==> config.mk <==
export PLATFORM = ihp-sg13g2
export DESIGN_NAME = fifo_sig_ram_ctrl
export DESIGN_NICKNAME = d
export VERILOG_FILES = /design/src/rtl/fifo_sig_ram_pkg.sv /design/src/rtl/fifo_sig_ram_obuf.sv /design/src/rtl/fifo_sig_ram_ctrl.sv
export SDC_FILE = /design/constraint.sdc
export NUM_CORES = 1
export LEC_CHECK = 0
export BUFFER_PORTS_ARGS = -buffer_cell sg13g2_buf_4
export CAP_MARGIN = 40
export CORE_MARGIN = 17
export CORE_UTILIZATION = 47
export DETAILED_ROUTE_END_ITERATION = 8
export GPL_TIMING_DRIVEN = 0
export HOLD_SLACK_MARGIN = 0.02
export PLACE_DENSITY = 0.76
export SLEW_MARGIN = 20
export SYNTH_ARGS = -nofsm -noshare
export SYNTH_HDL_FRONTEND = slang
export SYNTH_SLANG_ARGS = --single-unit
==> constraint.sdc <==
create_clock -name clk -period 1.6 [get_ports clk]
set_input_delay 0.16 -clock clk [delete_from_list [all_inputs] [get_ports clk]]
set_output_delay 0.16 -clock clk [all_outputs]
set_load 0.01 [all_outputs]
==> src/rtl/fifo_sig_ram_pkg.sv <==
// Shared constants, grant/preference types and pointer helper for the
// single-port-RAM FIFO controller.
package fifo_sig_ram_pkg;

    localparam int OB_DEPTH   = 3;
    localparam int RAM_RD_LAT = 1;

    typedef enum logic [1:0] {
        GNT_IDLE = 2'd0,
        GNT_WR   = 2'd1,
        GNT_RD   = 2'd2
    } gnt_e;

    typedef enum logic {
        PREF_WR = 1'b0,
        PREF_RD = 1'b1
    } pref_e;

    // Increment a RAM pointer, wrapping DEPTH-1 -> 0 (DEPTH need not be 2^n).
    function automatic int ptr_inc(input int ptr, input int depth);
        return (ptr == depth - 1) ? 0 : ptr + 1;
    endfunction

endpackage

==> src/rtl/fifo_sig_ram_obuf.sv <==
// 3-entry in-order register FIFO that holds words read back from the RAM;
// head is registered so out_data never comes straight from the RAM.
module fifo_sig_ram_obuf
    import fifo_sig_ram_pkg::*;
#(
    parameter int WIDTH = 8
) (
    input  logic             clk,
    input  logic             rst_n,
    input  logic             push,
    input  logic [WIDTH-1:0] push_data,
    input  logic             pop,
    output logic [WIDTH-1:0] head,
    output logic [1:0]       cnt
);

    logic [WIDTH-1:0] mem [OB_DEPTH];
    logic [1:0]       wr_idx;

    // A simultaneous pop shifts everything down, so the push lands one slot lower.
    assign wr_idx = cnt - 2'(pop);
    assign head   = mem[0];

    always_ff @(posedge clk) begin
        if (!rst_n) begin
            cnt <= '0;
            for (int i = 0; i < OB_DEPTH; i++) begin
                mem[i] <= '0;
            end
        end else begin
            if (pop) begin
                for (int i = 0; i < OB_DEPTH - 1; i++) begin
                    mem[i] <= mem[i+1];
                end
            end
            if (push) begin
                mem[wr_idx] <= push_data;
            end
            cnt <= cnt + 2'(push) - 2'(pop);
        end
    end

endmodule

==> src/rtl/fifo_sig_ram_ctrl.sv <==
// Controller that turns a one-op-per-cycle single-port RAM into a valid/ready
// FIFO: arbitrates pushes against prefetch reads and hides the read latency.
module fifo_sig_ram_ctrl
    import fifo_sig_ram_pkg::*;
#(
    parameter int WIDTH = 8,
    parameter int DEPTH = 128
) (
    input  logic                         clk,
    input  logic                         rst_n,
    input  logic                         in_valid,
    output logic                         in_ready,
    input  logic [WIDTH-1:0]             in_data,
    output logic                         out_valid,
    input  logic                         out_ready,
    output logic [WIDTH-1:0]             out_data,
    output logic [$clog2(DEPTH+4)-1:0]   count,
    output logic                         full,
    output logic                         empty,
    output logic                         ram_wren,
    output logic [$clog2(DEPTH)-1:0]     ram_addr,
    output logic [WIDTH-1:0]             ram_data_in,
    input  logic [WIDTH-1:0]             ram_data_out
);

    localparam int AW = $clog2(DEPTH);
    localparam int CW = $clog2(DEPTH + 4);

    logic [AW-1:0]         wr_ptr;
    logic [AW-1:0]         rd_ptr;
    logic [CW-1:0]         ram_count;
    logic [RAM_RD_LAT-1:0] rd_inflight;
    logic [1:0]            ob_cnt;
    pref_e                 pref;
    gnt_e                  gnt;
    logic                  read_want;
    logic                  contended;
    logic                  pop;

    // Both ports are valid/ready: a word moves on a rising edge where
    // valid && ready; ready is built from registered state only.
    assign read_want = (ram_count != '0) &&
                       ((int'(ob_cnt) + int'(rd_inflight)) < OB_DEPTH);
    assign full      = (ram_count == CW'(DEPTH));
    assign in_ready  = rst_n && !full && !(read_want && pref == PREF_RD);
    assign contended = rst_n && read_want && in_valid && !full;

    always_comb begin
        gnt = GNT_IDLE;
        if (rst_n) begin
            if (in_valid && in_ready) begin
                gnt = GNT_WR;
            end else if (read_want) begin
                gnt = GNT_RD;
            end
        end
    end

    assign ram_wren    = (gnt == GNT_WR);
    assign ram_addr    = (gnt == GNT_WR) ? wr_ptr : rd_ptr;
    assign ram_data_in = in_data;

    assign out_valid = (ob_cnt != 2'd0);
    assign pop       = out_valid && out_ready;
    assign count     = ram_count + CW'(rd_inflight) + CW'(ob_cnt);
    assign empty     = (count == '0);

    always_ff @(posedge clk) begin
        if (!rst_n) begin
            wr_ptr      <= '0;
            rd_ptr      <= '0;
            ram_count   <= '0;
            rd_inflight <= '0;
            pref        <= PREF_WR;
        end else begin
            if (gnt == GNT_WR) begin
                wr_ptr <= AW'(ptr_inc(int'(wr_ptr), DEPTH));
            end
            if (gnt == GNT_RD) begin
                rd_ptr <= AW'(ptr_inc(int'(rd_ptr), DEPTH));
            end
            ram_count   <= ram_count + CW'(gnt == GNT_WR) - CW'(gnt == GNT_RD);
            rd_inflight <= (gnt == GNT_RD);
            // Alternate the winner only when both sides actually compete.
            if (contended) begin
                pref <= (pref == PREF_WR) ? PREF_RD : PREF_WR;
            end
        end
    end

    fifo_sig_ram_obuf #(
        .WIDTH (WIDTH)
    ) u_obuf (
        .clk       (clk),
        .rst_n     (rst_n),
        .push      (rd_inflight[0]),
        .push_data (ram_data_out),
        .pop       (pop),
        .head      (out_data),
        .cnt       (ob_cnt)
    );

endmodule

==> ihp-sg13g2_excerpts/config.mk <==
# Some lines of ihp-sg13g2/config.mk
# The design's config.mk overrides what is set with ?=.
export DONT_USE_CELLS += \
sg13g2_lgcp_1 \
sg13g2_sighold \
sg13g2_slgcp_1 \
sg13g2_dfrbp_2
export IO_PLACER_V ?= Metal2
export IO_PLACER_H ?= Metal3
export CORE_MARGIN ?= 17.5
export PLACE_DENSITY ?= 0.65
export MIN_ROUTING_LAYER    ?= Metal2
export MAX_ROUTING_LAYER    ?= Metal5
==> ihp-sg13g2_excerpts/tech.lef <==
# Some lines of ihp-sg13g2/lef/sg13g2_tech.lef
LAYER Metal1
  TYPE ROUTING ;
  DIRECTION HORIZONTAL ;
  PITCH 0.42 ;
  WIDTH 0.16 ;
END Metal1
LAYER Metal2
  TYPE ROUTING ;
  DIRECTION VERTICAL ;
  PITCH 0.48 ;
  WIDTH 0.20 ;
END Metal2
LAYER Metal3
  TYPE ROUTING ;
  DIRECTION HORIZONTAL ;
  PITCH 0.42 ;
  WIDTH 0.20 ;
END Metal3
LAYER Metal4
  TYPE ROUTING ;
  DIRECTION VERTICAL ;
  PITCH 0.48 ;
  WIDTH 0.20 ;
END Metal4
LAYER Metal5
  TYPE ROUTING ;
  DIRECTION HORIZONTAL ;
  PITCH 0.42 ;
  WIDTH 0.20 ;
END Metal5
# Some lines of ihp-sg13g2/lef/sg13g2_stdcell.lef
SITE CoreSite
  CLASS CORE ;
  SIZE 0.48 BY 3.78 ;
END CoreSite
==> ihp-sg13g2_excerpts/setRC.tcl <==
# Some lines of ihp-sg13g2/setRC.tcl
# Resistance in kohm and capacitance in pF, per um of wire. Final timing uses extracted values instead.
set_layer_rc -layer Metal2 -resistance 2.53519E-03 -capacitance 1.69121E-04
set_layer_rc -layer Metal3 -resistance 1.54329E-03 -capacitance 1.82832E-04
set_layer_rc -layer Metal4 -resistance 6.31424E-04 -capacitance 1.66454E-04
set_layer_rc -layer Metal5 -resistance 6.84051E-04 -capacitance 8.57431E-05
set_wire_rc -signal -resistance 2.07259E-03 -capacitance 1.73072E-04
set_wire_rc -clock -resistance 2.48603E-03 -capacitance 1.44812E-04
==> ihp-sg13g2_excerpts/cells.lib <==
/* Excerpt of the cell library that the flow read, with its values unchanged. It holds, for a
   selection of cell families, the type with the most total area after synthesis. It also covers
   part of the worst setup path after layout. Delay tables are given for some arcs of that path, cut
   to the rows and columns near its slews and loads. Where several tables fit an arc's edges, the
   slowest sets its delay; tables that set no delay on this path are left out. Other cells,
   attributes and tables are omitted. */
/* ihp-sg13g2/lib/sg13g2_stdcell_typ_1p20V_25C.lib */
library (sg13g2_stdcell_typ_1p20V_25C) {
  delay_model : table_lookup;
  capacitive_load_unit (1,pf);
  leakage_power_unit : "1pW";
  time_unit : "1ns";
  voltage_unit : "1V";
  input_threshold_pct_fall : 50;
  input_threshold_pct_rise : 50;
  nom_temperature : 25;
  nom_voltage : 1.2;
  output_threshold_pct_fall : 50;
  output_threshold_pct_rise : 50;
  slew_lower_threshold_pct_fall : 20;
  slew_lower_threshold_pct_rise : 20;
  slew_upper_threshold_pct_fall : 80;
  slew_upper_threshold_pct_rise : 80;
  operating_conditions (sg13g2_stdcell_typ_1p20V_25C) {
    process : 1;
    temperature : 25;
    voltage : 1.2;
  }
  lu_table_template (TIMING_DELAY_7x7ds1) {
    variable_1 : input_net_transition;
    variable_2 : total_output_net_capacitance;
  }
  cell (sg13g2_a221oi_1) {
    area : 14.5152;
    pin (Y) {
      direction : "output";
      function : "!((A1*A2)+(B1*B2)+C1)";
      max_capacitance : 0.3;
      timing () {
        related_pin : "A2";
        timing_sense : negative_unate;
        timing_type : combinational;
        when : "(A1 * !B1 * !B2 * !C1)";
        cell_fall (TIMING_DELAY_7x7ds1) {
          index_1 ("0.0966, 0.174");
          index_2 ("0.001, 0.0234");
          values ( \
            "0.0883934, 0.192661", \
            "0.112074, 0.226075" \
          );
        }
      }
    }
    pin (A1) {
      direction : "input";
      capacitance : 0.00296655;
      rise_capacitance : 0.00294125;
      fall_capacitance : 0.00299185;
    }
    pin (A2) {
      direction : "input";
      capacitance : 0.00300247;
      rise_capacitance : 0.00305076;
      fall_capacitance : 0.00295419;
    }
    pin (B1) {
      direction : "input";
      capacitance : 0.00292453;
      rise_capacitance : 0.00291621;
      fall_capacitance : 0.00293285;
    }
    pin (B2) {
      direction : "input";
      capacitance : 0.00302059;
      rise_capacitance : 0.00308525;
      fall_capacitance : 0.00295594;
    }
    pin (C1) {
      direction : "input";
      capacitance : 0.0028559;
      rise_capacitance : 0.00293337;
      fall_capacitance : 0.00277843;
    }
  }
  cell (sg13g2_a22oi_1) {
    area : 10.8486;
    cell_leakage_power : 138.865;
    pin (Y) {
      direction : "output";
      function : "!((A1*A2)+(B1*B2))";
      max_capacitance : 0.3;
    }
    pin (A1) {
      direction : "input";
      capacitance : 0.00310361;
      rise_capacitance : 0.00308057;
      fall_capacitance : 0.00312665;
    }
    pin (A2) {
      direction : "input";
      capacitance : 0.00309569;
      rise_capacitance : 0.00314706;
      fall_capacitance : 0.00304433;
    }
    pin (B1) {
      direction : "input";
      capacitance : 0.00303787;
      rise_capacitance : 0.00317505;
      fall_capacitance : 0.0029007;
    }
    pin (B2) {
      direction : "input";
      capacitance : 0.00301539;
      rise_capacitance : 0.00307879;
      fall_capacitance : 0.002952;
    }
  }
  cell (sg13g2_buf_16) {
    area : 45.36;
    pin (X) {
      direction : "output";
      function : "A";
      max_capacitance : 4.8;
      timing () {
        related_pin : "A";
        timing_sense : positive_unate;
        timing_type : combinational;
        cell_fall (TIMING_DELAY_7x7ds1) {
          index_1 ("0.0186, 0.0966");
          index_2 ("0.001, 0.3744");
          values ( \
            "0.0631229, 0.12956", \
            "0.100157, 0.167888" \
          );
        }
      }
    }
    pin (A) {
      direction : "input";
      capacitance : 0.0170499;
      rise_capacitance : 0.0173358;
      fall_capacitance : 0.016764;
    }
  }
  cell (sg13g2_buf_4) {
    area : 14.5152;
    pin (X) {
      direction : "output";
      function : "A";
      max_capacitance : 1.2;
      timing () {
        related_pin : "A";
        timing_sense : positive_unate;
        timing_type : combinational;
        cell_fall (TIMING_DELAY_7x7ds1) {
          index_1 ("0.0186, 0.0966");
          index_2 ("0.001, 0.0936, 0.156");
          values ( \
            "0.0624446, 0.126646, 0.162059", \
            "0.0998451, 0.165055, 0.200625" \
          );
        }
      }
    }
    pin (A) {
      direction : "input";
      capacitance : 0.00370215;
      rise_capacitance : 0.0038592;
      fall_capacitance : 0.00354511;
    }
  }
  cell (sg13g2_dfrbpq_1) {
    area : 48.9888;
    cell_leakage_power : 510.516;
    pin (Q) {
      direction : "output";
      function : "IQ";
      max_capacitance : 0.3;
    }
    pin (CLK) {
      direction : "input";
      capacitance : 0.00276968;
      rise_capacitance : 0.00296935;
      fall_capacitance : 0.00253673;
    }
    pin (D) {
      direction : "input";
      capacitance : 0.00141962;
      rise_capacitance : 0.00140953;
      fall_capacitance : 0.00142972;
    }
    pin (RESET_B) {
      direction : "input";
      capacitance : 0.00508666;
      rise_capacitance : 0.00509659;
      fall_capacitance : 0.00507838;
    }
    ff (IQ,IQN) {
      clear : "RESET_B'";
      clocked_on : "CLK";
      next_state : "D";
    }
  }
  cell (sg13g2_dfrbpq_2) {
    area : 50.8032;
    pin (Q) {
      direction : "output";
      function : "IQ";
      max_capacitance : 0.6;
      timing () {
        related_pin : "CLK";
        timing_sense : non_unate;
        timing_type : rising_edge;
        cell_fall (TIMING_DELAY_7x7ds1) {
          index_1 ("0.0186, 0.0966, 0.174");
          index_2 ("0.001, 0.0468");
          values ( \
            "0.166796, 0.229169", \
            "0.204373, 0.266674", \
            "0.229688, 0.291984" \
          );
        }
      }
    }
    pin (CLK) {
      direction : "input";
      capacitance : 0.00277906;
      rise_capacitance : 0.00297907;
      fall_capacitance : 0.00254571;
    }
    pin (D) {
      direction : "input";
      capacitance : 0.00142328;
      rise_capacitance : 0.00141333;
      fall_capacitance : 0.00143324;
    }
    pin (RESET_B) {
      direction : "input";
      capacitance : 0.00513072;
      rise_capacitance : 0.00514108;
      fall_capacitance : 0.00512209;
    }
    ff (IQ,IQN) {
      clear : "RESET_B'";
      clocked_on : "CLK";
      next_state : "D";
    }
  }
  cell (sg13g2_mux2_1) {
    area : 18.144;
    cell_leakage_power : 246.339;
    pin (X) {
      direction : "output";
      function : "(!S*A0)+(S*A1)";
      max_capacitance : 0.3;
      timing () {
        related_pin : "S";
        timing_sense : negative_unate;
        timing_type : combinational;
        when : "(A0 * !A1)";
        cell_fall (TIMING_DELAY_7x7ds1) {
          index_1 ("0.0186, 0.0966");
          index_2 ("0.001, 0.0234");
          values ( \
            "0.138607, 0.204684", \
            "0.171992, 0.237997" \
          );
        }
      }
    }
    pin (A0) {
      direction : "input";
      capacitance : 0.00278055;
      rise_capacitance : 0.00282301;
      fall_capacitance : 0.00273808;
    }
    pin (A1) {
      direction : "input";
      capacitance : 0.00288461;
      rise_capacitance : 0.0029269;
      fall_capacitance : 0.00284232;
    }
    pin (S) {
      direction : "input";
      capacitance : 0.00505031;
      rise_capacitance : 0.00509659;
      fall_capacitance : 0.00500403;
    }
  }
  cell (sg13g2_nand2_1) {
    area : 7.2576;
    cell_leakage_power : 81.2456;
    pin (Y) {
      direction : "output";
      function : "!(A*B)";
      max_capacitance : 0.3;
    }
    pin (A) {
      direction : "input";
      capacitance : 0.00288593;
      rise_capacitance : 0.00292764;
      fall_capacitance : 0.00284422;
    }
    pin (B) {
      direction : "input";
      capacitance : 0.00297812;
      rise_capacitance : 0.00309603;
      fall_capacitance : 0.0028602;
    }
  }
  cell (sg13g2_nor3_2) {
    area : 16.3296;
    pin (Y) {
      direction : "output";
      function : "!(A+B+C)";
      max_capacitance : 0.6;
      timing () {
        related_pin : "B";
        timing_sense : negative_unate;
        timing_type : combinational;
        cell_rise (TIMING_DELAY_7x7ds1) {
          index_1 ("0.0186, 0.0966");
          index_2 ("0.001, 0.0468, 0.078");
          values ( \
            "0.0646975, 0.269395, 0.406645", \
            "0.0892436, 0.298488, 0.43628" \
          );
        }
      }
    }
    pin (A) {
      direction : "input";
      capacitance : 0.00575969;
      rise_capacitance : 0.00569391;
      fall_capacitance : 0.00582547;
    }
    pin (B) {
      direction : "input";
      capacitance : 0.0057518;
      rise_capacitance : 0.00575015;
      fall_capacitance : 0.00575344;
    }
    pin (C) {
      direction : "input";
      capacitance : 0.00557185;
      rise_capacitance : 0.00574315;
      fall_capacitance : 0.00540054;
    }
  }
  cell (sg13g2_xnor2_1) {
    area : 14.5152;
    cell_leakage_power : 194.767;
    pin (Y) {
      direction : "output";
      function : "!(A^B)";
      max_capacitance : 0.3;
    }
    pin (A) {
      direction : "input";
      capacitance : 0.00562179;
      rise_capacitance : 0.00565498;
      fall_capacitance : 0.0055886;
    }
    pin (B) {
      direction : "input";
      capacitance : 0.00508831;
      rise_capacitance : 0.00510961;
      fall_capacitance : 0.00506701;
    }
  }
}
## Cells and area after synthesis, for the excerpt's cell types

Cells by type:

| library cell | number | area of all instances (sq um) |
|---|---|---|
| dfrbpq_1 | 50 | 2449.4 |
| nand2_1 | 52 | 377.4 |
| xnor2_1 | 25 | 362.9 |
| mux2_1 | 16 | 290.3 |
| a22oi_1 | 18 | 195.3 |
| buf_4 | 5 | 72.6 |
| nor3_2 | 3 | 49.0 |
| buf_16 | 1 | 45.4 |
| a221oi_1 | 1 | 14.5 |
| types not in the excerpt (26) | 162 | 1498.7 |
| total | 333 | 5355.4 |

## Cell delays on the worst setup path of the routed design

Loads are pin plus wire capacitance. Wire resistance can move a delay away from a plain table lookup.

| launch | value |
|---|---|
| path type | reg-to-output |
| clock arrival at the launching flip-flop | 0.2340 ns |

Arcs:

| library cell | timing arc | transitions | input wire delay (ns) | input transition (ns) | output load (pF) | cell delay (ns) | arrival at the output (ns) |
|---|---|---|---|---|---|---|---|
| dfrbpq_2 | CLK to Q | rise to fall | 0.0000 | 0.0473 | 0.0097 | 0.1925 | 0.4264 |
| buf_8 | A to X | fall to fall | 0.0001 | 0.0287 | 0.0205 | 0.0747 | 0.5012 |
| buf_16 | A to X | fall to fall | 0.0002 | 0.0233 | 0.0207 | 0.0688 | 0.5703 |
| nor3_2 | C to Y | fall to rise | 0.0002 | 0.0200 | 0.0201 | 0.1331 | 0.7036 |
| a221oi_1 | A2 to Y | rise to fall | 0.0004 | 0.1549 | 0.0063 | 0.1326 | 0.8366 |
| buf_4 | A to X | fall to fall | 0.0000 | 0.0960 | 0.0116 | 0.1070 | 0.9436 |
| nor3_2 | B to Y | fall to rise | 0.0001 | 0.0263 | 0.0154 | 0.1315 | 1.0752 |
| buf_8 | A to X | rise to rise | 0.0002 | 0.1354 | 0.0226 | 0.1146 | 1.1901 |
| buf_16 | A to X | rise to rise | 0.0003 | 0.0298 | 0.0433 | 0.0697 | 1.2600 |
| mux2_1 | S to X | rise to fall | 0.0005 | 0.0247 | 0.0109 | 0.1703 | 1.4308 |
| buf_8 | A to X | fall to fall | 0.0001 | 0.0569 | 0.0120 | 0.0851 | 1.5161 |

| end of the path | value |
|---|---|
| data arrival time | 1.5162 ns |
| data required time | 1.4400 ns |
| path slack | -0.0762 ns |

==> Flow_metrics.wiki <==
{| class="wikitable"
! Metric !! Value
|-
| Area overhead of the layout relative to synthesis || 31.7%
|-
| Cell row count || 27
|-
| Part of the Yosys area used for sequential elements || 0.457
|-
| Total via count in the routed design || 2710
|-
| Transition time at the pin with the least slew margin || slightly below 600 ps
|-
| Fraction of power consumed by combinational cells || 0.383
|-
| Global-route wire length before repair || 16700 µm
|-
| Number of max-fanout violations in the final report || 0
|-
| RSZ-0062 raised after global routing || true
|-
| Count of input and output buffers || 47
|-
| DPL Wire Length || 7800 µm
|-
| Clock Tree Buf Depth || 2
|-
| Power Density || 592 nW/µm²
|-
| Type of the tightest min-delay check || input pin to flop
|-
| Total routing resource utilization after global routing || 0.0750
|-
| Well-tap cell count || 0
|-
| Required time of the critical path || about 1400 ps
|-
| Number of warnings issued by yosys || 1
|-
| Switch share || 0.276
|-
| Number of global-route vias before repair || ~2.8k
|-
| Overall die area || 19800 µm²
|-
| Clock slew at the register clock pins of the worst setup and hold paths || ~50 ps
|-
| Complex-gate fraction of the synthesized area || 0.0927
|-
| Sequential group share of total power || 0.497
|-
| Metal4 wire length || between 400 and 500 µm
|-
| Vertical die dimension || ~140 µm
|-
| H-tree level count || 3
|-
| I/O Pins || 56
|-
| Maximum number of pins on one net before global-route repair || 9
|-
| Worst-path fanout max || 8
|-
| Area share of xor/xnor cells in the synthesized design || 0.0786
|-
| Sw power || approximately 1.2 mW
|-
| Clock sinks || 50
|-
| Hold-fix buffer count after cts || 0
|-
| Status || complete, but fails checks
|-
| Endpoints failing hold || 0
|-
| Register bit total from synthesis || 50
|-
| Highest ir drop seen on vdd || around 7.1 mV
|-
| TritonCTS clock tree || built
|-
| Relative contribution of the clock network to total power || 0.120
|-
| Master cell of the clock root buffer || buf_4
|-
| Largest family of logic cells by synthesized area || simple AND/OR/NAND/NOR gates
|-
| Mean Syn Cell Area || 16.1 µm²
|-
| Overall routed net length || about 11000 µm
|-
| Post-route DRC || 0
|-
| Maximum frequency from static timing analysis || between 0.5 and 0.6 GHz
|-
| Type of element launching the critical path || flop
|-
| Number of nets still failing antenna checks after routing || 0
|-
| Final Cycle Share || 1.05
|-
| Worst setup EP type || output pin
|-
| Metal2 Wirelength || ~5800 µm
|-
| Core area || 10800 µm²
|-
| Final instance area || around 7000 µm²
|-
| Routability congestion estimate from global placement || 0.497
|-
| Layout Nets || 501
|-
| Number of cells produced by synthesis || approximately 330
|-
| Post-Route Utilization || 0.652
|-
| Antenna Diode Count || 0
|-
| Routed length per instance || about 22 µm
|-
| Simple-gate share of the synthesized area || 0.239
|-
| Final critical path time including I/O delays and setup || approximately 1700 ps
|-
| Metal3 WL || around 4600 µm
|-
| Crit path arrival time || roughly 1500 ps
|-
| Worst skew pair latency || between 200 and 250 ps
|-
| Post-Layout Cell Count || 485
|-
| Internal Dissipation || about 3 mW
|-
| Placed Cells || about 450
|-
| DR pass1 iterations || 5
|-
| Final slew viol count || 0
|-
| Number of library cell types mapped by synthesis || 35
|-
| Fin Clk Skew || about 7.7 ps
|-
| Initial DRC Count || 166
|-
| Total of fill cells in the finished design || approximately 540
|-
| Clock buffers created by TritonCTS || 9
|-
| Share of cell area taken by muxes after synthesis || 0.0579
|-
| Placed inst area || about 6500 µm²
|-
| Maximum capacitance violations || 0
|-
| Antenna violations before repair || 0
|-
| Leakage power of the design || 281 nW
|-
| Tightest slew margin relative to the limit || 0.764
|-
| Failing checks || negative setup slack
|-
| Post-Syn Area || approximately 5400 µm²
|-
| Final setup margin || -76.2 ps
|-
| Final setup vio count || 7
|-
| Die width || approximately 140 µm
|-
| Remaining global-route overflow || 0
|-
| Via/cell ratio || ~5.6
|-
| Fraction of layout cells with a size suffix above 1 || 0.206
|-
| Post-Route Hold Slack || a little over 80 ps
|-
| Initial standard-cell utilization of the core || 0.495
|-
| Startpoint-to-endpoint class of the critical path || flop to output pin
|}
[placed cells by master, fill, tap and decap left out, drive strengths merged, types with 6 or more instances in the layout]
master,count
dfrbpq,50
a22oi,18
nor3,14
nand2,52
xnor2,25
inv,24
mux2,17
and2,6
o21ai,18
a21oi,13
nor2,26
buf,123
tiehi,50
nor4,8
nand4,8
or2,6
nand3,6
[metal layers]
layer	vias to the layer above	GRT usage	share of wire
Metal1	1423	-	-
Metal2	1207	0.191	0.54
Metal3	80	0.117	0.42
Metal4	0	0	0.044
Metal5	-	0	0
[power groups by stage]
stage	combinational [mW]	clock, mW	sequential [mW]
floorplan	0.860	0	2.06
global placement	1.29	0	2.07
detailed placement	1.34	0	2.08
CTS	1.47	0.524	2.06
global route	1.73	0.569	2.09
finish	1.60	0.502	2.07
[cell type report]
class | instances | area, µm² | area share
Clock buffer | 9 | 131 | 0.0185
Sequential cell | 50 | 2460 | 0.349
Tie cell | 50 | 363 | 0.0514
Inverter | 18 | 98.0 | 0.0139
Multi-Input combinational cell | 238 | 2560 | 0.363
Clock inverter | 6 | 32.7 | 0.00463
Timing Repair Buffer | 92 | 1190 | 0.168
Buffer | 22 | 216 | 0.0306
[critical path, stage by stage, from the launching register on]
cell and delay [ps]:
dfrbpq_2 190, buf_8 70, buf_16 70, nor3_2 130
a221oi_1 130, buf_4 110, nor3_2 130, buf_8 110
buf_16 70, mux2_1 170, buf_8 90
[cell families (layout without fill, tap and decap cells)]
| logic type | after synthesis | after routing |
|---|---|---|
| AO/OA/AOI/OAI | 50 | 50 |
| XOR/XNOR | 29 | 29 |
| buffers and inverters | 44 | 147 |
| flip-flops | 50 | 50 |
| multiplexers | 17 | 17 |
| other | 1 | 50 |
| AND/OR/NAND/NOR | 142 | 142 |
[cell usage after synthesis (all sizes together)]
cell type  instances  area (µm²)
a21oi             13         123
a221oi             1        14.5
a22oi             18         195
and2               6        54.4
and3               2        25.4
and4               4        58.1
buf               26         296
dfrbpq            50        2450
inv               18        98.0
mux2              17         310
nand2             52         377
nand2b             2        18.1
nand3              6        54.4
nand3b             2        25.4
nand4              8        87.1
nor2              26         189
nor2b              2        18.1
nor3              14         149
nor4               8         109
o21ai             18         163
or2                6        56.2
or3                2        25.4
or4                2        30.8
tiehi              1        7.26
xnor2             25         363
xor2               4        58.1
[stage by stage]
stage,total power [mW],setup TNS [ps],setup WS (ps)
detailed placement,3.42,-2460,-380
finish,4.18,-402,-76.2
global placement,3.36,0,5.64
global route,4.39,-1220,-185
floorplan,2.92,0,222
CTS,4.05,-985,-149
[timing repair]
| action | 4_1_cts | 5_1_grt |
|---|---|---|
| pin swaps | 4 | 5 |
| endpoints found under the setup margin | 21 | 27 |
| resized for setup | 22 | 26 |
| setup buffers | 16 | 14 |
| endpoints found under the hold margin | 0 | 0 |
[final timing paths]
check | cells after the start | endpoint | slack, ps | from
max | 10 | ram_addr[3] | -80 | ram_count[2]$_SDFF_PN0_
min | 3 | u_obuf.mem[1][3]$_DFFE_PP_ | 80 | ram_data_out[3]
max reg2reg | 12 | rd_ptr[3]$_SDFFE_PN0P_ | 60 | ram_count[2]$_SDFF_PN0_
min reg2reg | 2 | u_obuf.mem[2][0]$_SDFFCE_PN0P_ | 310 | u_obuf.mem[2][0]$_SDFFCE_PN0P_
[state kept, by name, indices dropped and copies added (netlist names)]
register,flops
ram_count,8
pref,1
rd_inflight,1
u_obuf.cnt,2
wr_ptr,7
rd_ptr,7
u_obuf.mem,24
(Power assumes the default switching activity.)
